<file path="config.mk">
export PLATFORM = ihp-sg13g2
export DESIGN_NAME = uart_tx_frame
export DESIGN_NICKNAME = d
export VERILOG_FILES = /design/src/rtl/uart_tx_frame.sv
export SDC_FILE = /design/constraint.sdc
export NUM_CORES = 1
export LEC_CHECK = 0
export BUFFER_PORTS_ARGS = -buffer_cell sg13g2_buf_2
export CORE_MARGIN = 17
export CORE_UTILIZATION = 45
export DETAILED_ROUTE_END_ITERATION = 6
export GPL_ROUTABILITY_DRIVEN = 0
export HOLD_SLACK_MARGIN = 0.02
export SETUP_SLACK_MARGIN = 0.15
export SYNTH_ARGS = -nofsm -noshare
export SYNTH_HDL_FRONTEND = slang
export SYNTH_SLANG_ARGS = --single-unit
</file>
<file path="constraint.sdc">
create_clock -name clk_based_on_prescale -period 1.72 [get_ports clk_based_on_prescale]
set_input_delay 0 -clock clk_based_on_prescale [delete_from_list [all_inputs] [get_ports clk_based_on_prescale]]
set_output_delay 0 -clock clk_based_on_prescale [all_outputs]
set_load 0.005 [all_outputs]
</file>
<file path="src/rtl/uart_tx_frame.sv">
// uart_tx_frame: UART transmitter. Serialises one word per frame as
// start(0), data LSB-first, optional parity, stop(1). Each bit is held for
// 'prescale' clocks (0 is treated as 1).
// Ports:
//   clk_based_on_prescale  oversampled clock, all logic on posedge
//   rst_n                  synchronous active-low reset
//   tx_data / data_valid   host word and its valid; accepted when tx_ready
//   parity_enable          1 = insert parity bit
//   parity_type            0 = even, 1 = odd
//   prescale               clocks per bit
//   tx_ready               idle, can accept a word (registered)
//   busy                   frame in progress (registered, = ~tx_ready)
//   tx_out                 serial line, idle high (registered)
module uart_tx_frame #(
  parameter int unsigned DATA_WIDTH     = 8,
  parameter int unsigned PRESCALE_WIDTH = 6
) (
  input  logic                      clk_based_on_prescale,
  input  logic                      rst_n,
  input  logic [DATA_WIDTH-1:0]     tx_data,
  input  logic                      data_valid,
  input  logic                      parity_enable,
  input  logic                      parity_type,
  input  logic [PRESCALE_WIDTH-1:0] prescale,
  output logic                      tx_ready,
  output logic                      busy,
  output logic                      tx_out
);

  localparam int unsigned IDX_W = (DATA_WIDTH > 1) ? $clog2(DATA_WIDTH) : 1;
  localparam int unsigned PW    = PRESCALE_WIDTH;
  localparam logic [IDX_W-1:0] LAST_IDX = IDX_W'(DATA_WIDTH - 1);

  typedef enum logic [2:0] {
    S_IDLE,
    S_START,
    S_DATA,
    S_PARITY,
    S_STOP
  } state_t;

  state_t state;
  state_t state_next;

  logic [PW-1:0]         cnt;
  logic [PW-1:0]         presc_q;
  logic [IDX_W-1:0]      idx;
  logic [IDX_W-1:0]      idx_next;
  logic [DATA_WIDTH-1:0] data_q;
  logic                  par_en_q;
  logic                  par_bit_q;

  logic accept;
  logic bit_end;
  logic tx_out_d;
  logic tx_ready_d;

  assign accept  = (state == S_IDLE) && data_valid;
  // Last clock of the current bit time.
  assign bit_end = (cnt == (presc_q - PW'(1)));

  // State register.
  always_ff @(posedge clk_based_on_prescale) begin
    if (!rst_n) state <= S_IDLE;
    else        state <= state_next;
  end

  // Next-state logic.
  always_comb begin
    state_next = state;
    case (state)
      S_IDLE:   if (data_valid) state_next = S_START;
      S_START:  if (bit_end)    state_next = S_DATA;
      S_DATA:   if (bit_end && (idx == LAST_IDX))
                  state_next = par_en_q ? S_PARITY : S_STOP;
      S_PARITY: if (bit_end)    state_next = S_STOP;
      S_STOP:   if (bit_end)    state_next = S_IDLE;
      default:                  state_next = S_IDLE;
    endcase
  end

  // Data bit index for the bit that will be on the line after this edge.
  always_comb begin
    idx_next = '0;
    if (state == S_DATA) begin
      if (bit_end) idx_next = (idx == LAST_IDX) ? '0 : idx + IDX_W'(1);
      else         idx_next = idx;
    end
  end

  // Output logic: line level and ready for the state being entered, so the
  // registered outputs change on the same edge as the state.
  always_comb begin
    tx_out_d   = 1'b1;
    tx_ready_d = (state_next == S_IDLE);
    case (state_next)
      S_START:  tx_out_d = 1'b0;
      S_DATA:   tx_out_d = data_q[idx_next];
      S_PARITY: tx_out_d = par_bit_q;
      default:  tx_out_d = 1'b1;
    endcase
  end

  // Frame configuration latch and bit timing counters.
  always_ff @(posedge clk_based_on_prescale) begin
    if (!rst_n) begin
      cnt       <= '0;
      presc_q   <= '0;
      idx       <= '0;
      data_q    <= '0;
      par_en_q  <= 1'b0;
      par_bit_q <= 1'b0;
    end else begin
      if (accept) begin
        data_q    <= tx_data;
        par_en_q  <= parity_enable;
        par_bit_q <= (^tx_data) ^ parity_type;
        presc_q   <= (prescale == '0) ? PW'(1) : prescale;
        cnt       <= '0;
      end else if (state != S_IDLE) begin
        cnt <= bit_end ? '0 : cnt + PW'(1);
      end
      idx <= idx_next;
    end
  end

  // Registered outputs.
  always_ff @(posedge clk_based_on_prescale) begin
    if (!rst_n) begin
      tx_out   <= 1'b1;
      tx_ready <= 1'b1;
      busy     <= 1'b0;
    end else begin
      tx_out   <= tx_out_d;
      tx_ready <= tx_ready_d;
      busy     <= ~tx_ready_d;
    end
  end

endmodule

</file>
; ---- Word-level counts from Yosys, hierarchy flattened
; Index checks and enable logic that the tools add are counted.
[word_totals]
ff_bits = 31
output_inout_bits = 3
word_cells = 49
[op_classes]
addsub = 3
magnitude_cmp = 1
eq_ne = 9
n_mux = 15
bitwise = 3
reduce_logical = 8
[ops]
columns = op, n
row1 = $mux W3, 9
row2 = $pmux W3 S5, 1
row3 = $eq A3 B2 Y1 const B, 4
row4 = $mux W6, 2
row5 = $reduce_xor A8 Y1, 1
row6 = $add A6 B1 Y6 const B, 1
row7 = $eq A3 B1 Y1 const B, 2
row8 = $eq A3 B3 Y1 const B, 2
row9 = $eq A6 B6 Y1, 1
row10 = $logic_not A3 Y1, 2
row11 = $logic_not A6 Y1, 1
row12 = $sub A6 B1 Y6 const B, 1
row13 = $lt A3 B4 Y1 const B, 1
row14 = $add A3 B1 Y3 const B, 1
row15 = $bmux W1 S3, 1
row16 = $pmux W1 S3, 1
row17 = $reduce_bool A3 Y1, 1
row18 = $logic_and A1 B1 Y1, 2
row19 = $not A1 Y1, 2
row20 = $reduce_or A2 Y1, 1
row21 = $mux W1, 1
row22 = $xor A1 B1 Y1, 1

; ---- Longest topological paths before layout
; Gate-level depths: netlist (run 1).
[logic_depth]
ltp_word = 7
depth_mapped = 10
ltp_nobuf = 8

; ---- Worst setup path after synthesis (run 1)
; Ideal clock, no wire load.
[synth_path]
kind = register to register
startpoint = register presc_q[1]
endpoint = register tx_out
arrival_ns = 1.405
required_ns = 1.592
setup_slack_ns = 0.187
stages_incl_launch_ff = 10
period_less_slack_ns = 1.533
cell_sequence = dfrbpq_1 > or4_1 > nor4_2 > a221oi_1 > buf_4 > nor4_2 > nand4_1 > o21ai_1 > a22oi_1 > o21ai_1
[synth_via]
elab_chain_len = 7
word_cells_on_any_way = 16
[synth_lines]
columns = item, line
row1 = "start, declared", 46  ; logic [PW-1:0] presc_q;
row2 = "start signal, assigned", 118  ; presc_q <= (prescale == '0) ? PW'(1) : prescale;
row3 = $sub A6 B1 Y6 (*), 60  ; assign bit_end = (cnt == (presc_q - PW'(1)));
row4 = $eq A6 B6 Y1 (*), 60
row5 = $mux W3 or $logic_and A1 B1 Y1 (tied branches), "86, 74"
row6 = $mux W3 (on tied branches), "85, 74"
row7 = $bmux W1 S3 or $pmux W3 S5 (tied branches), "98, 71"
row8 = $mux W1 (not written as such) (tied with other cells), 98  ; S_DATA: tx_out_d = data_q[idx_next];
row9 = $pmux W1 S3 (*), 96  ; case (state_next)
row10 = "end signal, assigned", 134  ; tx_out <= tx_out_d;
row11 = "end, declared", 27  ; output logic tx_out
; Mark *: on every way between the ends. The rest lies on a longest branch, timed or not. The select of a mux whose other input is x is not followed.
; A chain may end at the register's enable or synchronous reset.

; ---- Worst setup path in the final report (run 1)
[layout_path]
startpoint = register presc_q[2]
endpoint = register tx_out
; The elaborated chain is that of the path after synthesis.

==> results.sh, run 1 <==
export IMPL_layout_drive_gt1_share_pct=19.1
export IMPL_critPathMaxStageDelay_ns=0.20
export IMPL_drtPass1Iterations=4
export IMPL_start_kind="flip-flop"
export IMPL_place_ws_ns=-0.0248
export IMPL_hold_class="primary input to flip-flop"
export IMPL_dp_cells=282
export IMPL_r2r_start="presc_q[2]"
export IMPL_fin_cells=319
export IMPL_core_area_mm2=0.00722
export IMPL_setup_viol=0
export IMPL_finalPower_mw=1.61
export IMPL_grt_max_degree=9
export IMPL_cellPowerDensity_mw_per_mm2=362
export IMPL_syn_inst=222
export IMPL_switching_share_pct=18.4
export IMPL_path_cells="buf_1 > nor2b_2 > mux2_2 > a21oi_2 > nor3_2 > buf_2 > mux2_1 > a221oi_1 > a221oi_1 > o21ai_1"
export IMPL_cts_tree="done"
export IMPL_setup_ws_ns=0.110
export IMPL_slew_viol_final=0
export IMPL_drc_errors=0
export IMPL_clockBufferDepth=2
export IMPL_cts_inserted_buffers=9
export IMPL_fin_util_pct=61.6
export IMPL_grt_overflow=0
export IMPL_clockPowerShare_pct=22.4
export IMPL_routed_wl_um=6440
export IMPL_antenna_found_initial=0
export IMPL_tightestPinTransition_ns=0.397
export IMPL_dr_total_vias=1796
export IMPL_cpMostUsedCell="a221oi_1"
export IMPL_finalHoldViolCount=0
export IMPL_fillerInstances=389
export IMPL_fin_hold_ws_ns=0.133
export IMPL_h_tree_depth=3
export IMPL_slew_headroom_pct=84.2
export IMPL_track_usage_pct=6.57
export IMPL_avgViaCountPerCell=5.63
export IMPL_drtIter0Drc=94
export IMPL_fin_crit_sh_pct=93.6
export IMPL_status="finished, final reports clean"
export IMPL_clk_pin_slew_ns=0.04
export IMPL_cp_top_family="compound AO/OA/AOI/OAI gates"
export IMPL_rrSetupSlack_ns=0.11
export IMPL_worst_r2r_cell_count=10
export IMPL_yosysSeqAreaShare_pct=44.0
export IMPL_r2r_end="tx_out"
export IMPL_comb_power_share_pct=13.2
export IMPL_rsz0062_at_grt="true"
export IMPL_grt_pass1_vias=1802
export IMPL_max_cap_viol_count=0
export IMPL_irDropWorstVdd_mv=3.53
export IMPL_setup_tns_ns=0
export IMPL_timing_fmax_ghz=0.621
export IMPL_synth_top_area_share_pct=44.0
export IMPL_fin_worst_skew_ns=0.00257
export IMPL_yosys_area_top_type="dfrbpq_1"
export IMPL_io_buffers=21
export IMPL_ys_types=33
export IMPL_die_y_um=122
export IMPL_endpoint_kind="flip-flop"
export IMPL_cts_root_buf="buf_4"
export IMPL_min_path_cells=4
export IMPL_critPathBufInv=2
export IMPL_initial_core_util_pct=47.7
export IMPL_worstPathArrival_ns=1.71
export IMPL_synth_warnings=1
export IMPL_finalCriticalPeriod_ns=1.61
export IMPL_avgRoutedWirePerCell_um=20.2
export IMPL_die_x_um=122
export IMPL_min_from="data_valid"
export IMPL_power_frac_seq_pct=64.3
export IMPL_top_level_ports=22
export IMPL_cellLeakagePower_nw=197
export IMPL_synthTopCellsByArea="dfrbpq_1 44%, xnor2_1 5.9%, a21oi_1 5.8%"
export IMPL_ant_nets=0
export IMPL_crit_type="flip-flop to flip-flop"
export IMPL_holdPathEnd="presc_q[2]"
export IMPL_nets=339
export IMPL_grt_pass1_wl_um=10500
export IMPL_area_delta_synth_final_pct=29.0
export IMPL_cp_data_required_time_ns=1.82
export IMPL_taps=0
export IMPL_drv_fanout=0
export IMPL_dp_hpwl_um=4690
export IMPL_p_int_mw=1.31
export IMPL_finish_instance_area_mm2=0.00445
export IMPL_rows=22
export IMPL_dieArea_mm2=0.0148
export IMPL_clock_latency_ns=0.22
export IMPL_cts_sinks=31
export IMPL_ys_seq_elements=31
export IMPL_netlist_area_mm2=0.00345
export IMPL_dpl_cell_area_mm2=0.00391
export IMPL_synth_area_per_cell_um2=15.5
export IMPL_cp_max_fo=8
export IMPL_n_antenna_cell=0
export IMPL_critPathSlowestCell="dfrbpq_2"
export IMPL_p_switching_mw=0.297
-- registers in the layout, indices dropped and copies added, names as in the netlist --
register   count
tx_ready       1
tx_out         1
cnt            6
par_bit_q      1
par_en_q       1
data_q         8
presc_q        6
state          3
busy           1
idx            3
-- logic make-up after synthesis --
logic type,after synthesis,share of synthesized area [%]
XOR/XNOR,19,8.00
other,1,0.210
multiplexers,5,2.74
AND/OR/NAND/NOR,105,28.9
AO/OA/AOI/OAI,41,12.1
buffers and inverters,20,4.00
flip-flops,31,44.0
-- cell usage after synthesis (all sizes together) --
master,number
tiehi,1
or2,1
o21ai,8
nand4,3
nand2,21
a21oi,23
or4,5
inv,13
nand3,16
nor3,10
nor4,8
a221oi,5
or3,2
nor2,22
and2,6
nand2b,3
a22oi,3
buf,7
mux2,5
nand3b,1
and4,1
xor2,5
a21o,2
dfrbpq,31
xnor2,14
nor2b,6
-- power groups by stage --
stage | clock network [mW] | registers, mW | logic, mW
after CTS | 0.377 | 1.04 | 0.206
after global placement | 0 | 1.04 | 0.171
after detailed placement | 0 | 1.04 | 0.173
after floorplan | 0 | 1.04 | 0.124
after global routing | 0.407 | 1.04 | 0.237
final | 0.361 | 1.04 | 0.213
-- layout make-up --
| cell class | instances | area [um^2] | share of cell area, % |
|---|---|---|---|
| multi-input combinational | 170 | 1830 | 41.1 |
| sequential | 31 | 1530 | 34.4 |
| timing repair buffer | 64 | 659 | 14.8 |
| tie | 31 | 225 | 5.06 |
| clock buffer | 9 | 131 | 2.94 |
| inverter | 13 | 70.8 | 1.59 |
| clock inverter | 1 | 5.44 | 0.122 |
-- placed cells by master, fill, tap and decap left out, drive strengths merged, types with 2 or more instances in the layout --
| cell type | netlist | routed |
|---|---|---|
| nor2b | 6 | 6 |
| xor2 | 5 | 5 |
| nor2 | 22 | 22 |
| o21ai | 8 | 8 |
| buf | 7 | 57 |
| dlygate4sd3 | 0 | 16 |
| a22oi | 3 | 3 |
| dfrbpq | 31 | 31 |
| a221oi | 5 | 5 |
| or3 | 2 | 2 |
| nand2 | 21 | 21 |
| and2 | 6 | 6 |
| nand4 | 3 | 3 |
| a21oi | 23 | 23 |
| or4 | 5 | 5 |
| inv | 13 | 14 |
| tiehi | 1 | 31 |
| nor4 | 8 | 8 |
| nand3 | 16 | 16 |
| nand2b | 3 | 3 |
| nor3 | 10 | 10 |
| xnor2 | 14 | 14 |
| a21o | 2 | 2 |
| mux2 | 5 | 5 |
-- worst min-delay path, stage by stage --
cell and delay [ns]:
buf_2 0.07, buf_1 0.13, nand3_1 0.07, a21oi_1 0.05
-- layer usage --
metal   part of all wire [%]  vias up  routed length (um)  track usage [%]
Metal4                   2.9        0                 186                0
Metal1                     -      967                   -                -
Metal2                    52      783                3360             16.5
Metal3                    45       46                2890             10.5
Metal5                     0        -                   0                0
-- worst max path at each step --
stage | startpoint | endpoint | slack, ns | cells past startpoint
final | presc_q[2] | tx_out | 0.11 | 10
after global routing | presc_q[1] | tx_out | 0.005 | 10
after CTS | presc_q[0] | tx_out | 0.15 | 10
after detailed placement | presc_q[1] | tx_ready | -0.02 | 10
after global placement | presc_q[3] | tx_out | 0.04 | 10
after floorplan | presc_q[1] | tx_out | 0.19 | 9
-- repair_timing --
item | CTS | global route
setup buffers | 9 | 2
gates resized for setup | 12 | 5
pin swaps | 10 | 5
hold endpoints to repair | 22 | 0
endpoints found under the setup margin | 4 | 6
hold buffers | 16 | 0
gates cloned | 0 | 0
Note: power is estimated with default switching activity, not from simulation.
==> run 2, diff against run 1 <==
==> constraint.sdc (replaced) <==
create_clock -name clk_based_on_prescale -period 1.9 [get_ports clk_based_on_prescale]
set_input_delay 0 -clock clk_based_on_prescale [delete_from_list [all_inputs] [get_ports clk_based_on_prescale]]
set_output_delay 0 -clock clk_based_on_prescale [all_outputs]
set_load 0.005 [all_outputs]
==> results.sh, run 2 (synthesis gave the netlist of run 1 again) <==
export IMPL_status="finished, final reports clean"
export IMPL_h_tree_depth=3
export IMPL_hold_class="primary input to flip-flop"
export IMPL_io_buffers=21
export IMPL_avgRoutedWirePerCell_um=19.8
export IMPL_mostFrequentLayoutCells="31 x tiehi, 27 x dfrbpq_1, 24 x buf_2"
export IMPL_p_switching_mw=0.260
export IMPL_routed_wl_metal3_um=2780
export IMPL_power_frac_seq_pct=65.0
export IMPL_dpl_cell_area_mm2=0.00387
export IMPL_setup_viol=0
export IMPL_drc_errors=0
export IMPL_endpoint_kind="flip-flop"
export IMPL_dp_hpwl_um=4570
export IMPL_cts_tree="done"
export IMPL_cts_inserted_buffers=9
export IMPL_avgViaCountPerCell=5.73
export IMPL_taps=0
export IMPL_drt_metal2_wl_um=3070
export IMPL_initial_core_util_pct=47.7
export IMPL_fin_crit_sh_pct=84.7
export IMPL_endpoint="tx_out"
export IMPL_start_kind="flip-flop"
export IMPL_critPathSlowestCell="or4_2"
export IMPL_tightestPinTransition_ns=0.406
export IMPL_top_level_ports=22
export IMPL_rsz0062_at_grt="false"
export IMPL_drtPass1Iterations=4
export IMPL_critPathMaxStageDelay_ns=0.25
export IMPL_n_antenna_cell=0
export IMPL_setup_ws_ns=0.291
export IMPL_layout_drive_gt1_share_pct=15.9
export IMPL_r2r_start="presc_q[1]"
export IMPL_final_common_cell="tiehi"
export IMPL_grt_max_degree=9
export IMPL_track_usage_pct=6.24
export IMPL_rows=22
export IMPL_die_x_um=122
export IMPL_cts_sinks=31
export IMPL_drtIter0Drc=58
export IMPL_p_int_mw=1.18
export IMPL_cp_data_required_time_ns=1.99
export IMPL_drv_fanout=0
export IMPL_clockBufferDepth=2
export IMPL_finalHoldViolCount=0
export IMPL_timing_fmax_ghz=0.622
export IMPL_cp_max_fo=6
export IMPL_clk_pin_slew_ns=0.04
export IMPL_clockPowerShare_pct=22.5
export IMPL_route_metal4_wl_um=273
export IMPL_cts_root_buf="buf_4"
export IMPL_largest_register="data_q"
export IMPL_slew_viol_final=0
export IMPL_fin_util_pct=59.8
export IMPL_antenna_found_initial=0
export IMPL_switching_share_pct=18.0
export IMPL_path_cells="or4_1 > nor4_2 > a221oi_1 > buf_2 > buf_1 > or4_2 > a221oi_1 > a21o_1 > a221oi_1 > o21ai_1"
export IMPL_critPathLaunch="presc_q[1]"
export IMPL_ant_nets=0
export IMPL_r2r_end="tx_out"
export IMPL_dieArea_mm2=0.0148
export IMPL_cpMostUsedCell="a221oi_1"
export IMPL_finalCriticalPeriod_ns=1.61
export IMPL_setup_tns_ns=0
export IMPL_clock_latency_ns=0.22
export IMPL_worst_r2r_cell_count=10
export IMPL_grt_pass1_wl_um=9960
export IMPL_cellPowerDensity_mw_per_mm2=334
export IMPL_worstPathArrival_ns=1.70
export IMPL_min_from="data_valid"
export IMPL_place_ws_ns=0.0481
export IMPL_irDropWorstVdd_mv=2.73
export IMPL_die_y_um=122
export IMPL_crit_type="flip-flop to flip-flop"
export IMPL_grt_pass1_vias=1785
export IMPL_rrSetupSlack_ns=0.29
export IMPL_largest_reg_flops=8
export IMPL_max_cap_viol_count=0
export IMPL_routed_wl_um=6120
export IMPL_dr_total_vias=1770
export IMPL_finish_instance_area_mm2=0.00432
export IMPL_fin_worst_skew_ns=0.00437
export IMPL_largestRegisters="data_q: 8 flops, cnt: 6 flops, presc_q: 6 flops"
export IMPL_cellLeakagePower_nw=200
export IMPL_comb_power_share_pct=12.5
export IMPL_area_delta_synth_final_pct=25.4
export IMPL_nets=329
export IMPL_slew_headroom_pct=83.8
export IMPL_core_area_mm2=0.00722
export IMPL_grt_overflow=0
run 2: cell count changes in the layout (fill, tap and decap cells not counted):
cell | before | now
nand2_1 | 20 | 21
nor2b_1 | 4 | 6
dfrbpq_1 | 25 | 27
nand2_2 | 1 | 0
nor2b_2 | 2 | 0
buf_2 | 27 | 24
nor2_2 | 1 | 0
nor3_2 | 4 | 3
nor4_1 | 3 | 5
nor4_2 | 5 | 3
nor3_1 | 6 | 7
nor2_1 | 21 | 22
dfrbpq_2 | 6 | 4
buf_1 | 21 | 14
run 2: stage by stage:
| step | hold slack [ns] | total power, mW | cells |
|---|---|---|---|
| after floorplan | 0.0654 | 1.05 | 252 |
| after global placement | 0.176 | 1.10 | 277 |
| after detailed placement | 0.173 | 1.10 | 277 |
| after CTS | 0.122 | 1.45 | 307 |
| after global routing | 0.128 | 1.51 | 309 |
| final | 0.129 | 1.44 | 309 |
run 2: final cells by class:
cell class | count | area (um^2)
Clock inverter | 1 | 5.44
Fill cell | 398 | 2900
Timing Repair Buffer | 54 | 581
Clock buffer | 9 | 131
Tie cell | 31 | 225
Sequential cell | 31 | 1530
Inverter | 13 | 70.8
Multi-Input combinational cell | 170 | 1790
run 2: power groups by stage:
stage / Clock, mW / Combinational [mW] / Sequential (mW)
final: 0.325 / 0.181 / 0.938
after global placement: 0 / 0.151 / 0.946
after detailed placement: 0 / 0.151 / 0.946
after floorplan: 0 / 0.112 / 0.940
after CTS: 0.337 / 0.176 / 0.936
after global routing: 0.368 / 0.200 / 0.940
run 2: metal layers:
layer / global-route usage, % / vias to the layer above / share of wire (%)
Metal5: 0 / - / 0
Metal2: 15.5 / 779 / 50
Metal3: 10.1 / 40 / 45
Metal4: 0 / 0 / 4.5
Metal1: - / 951 / -
run 2: repair_timing:
item                                   4_1_cts  5_1_grt
endpoints found under the hold margin       22        0
hold buffers                                16        0
gates resized for setup                      0        4
setup endpoints to repair                    4        3
pin swaps                                    2        6
setup buffers                                4        2
run 2: critical path: cells and delay by family (launching register included):
kind,cells,cell delay [ns]
buffers and inverters,2,0.22
AND/OR/NAND/NOR,3,0.59
AO/OA/AOI/OAI,5,0.44
flip-flops,1,0.22
run 2: how the worst min path moves through the flow:
stage                       to  slack (ns)  cells after the start
finish              presc_q[5]        0.13                      4
CTS                 presc_q[5]        0.12                      4
global placement        tx_out        0.18                      2
global route        presc_q[4]        0.13                      4
floorplan               tx_out        0.07                      1
detailed placement      tx_out        0.17                      2
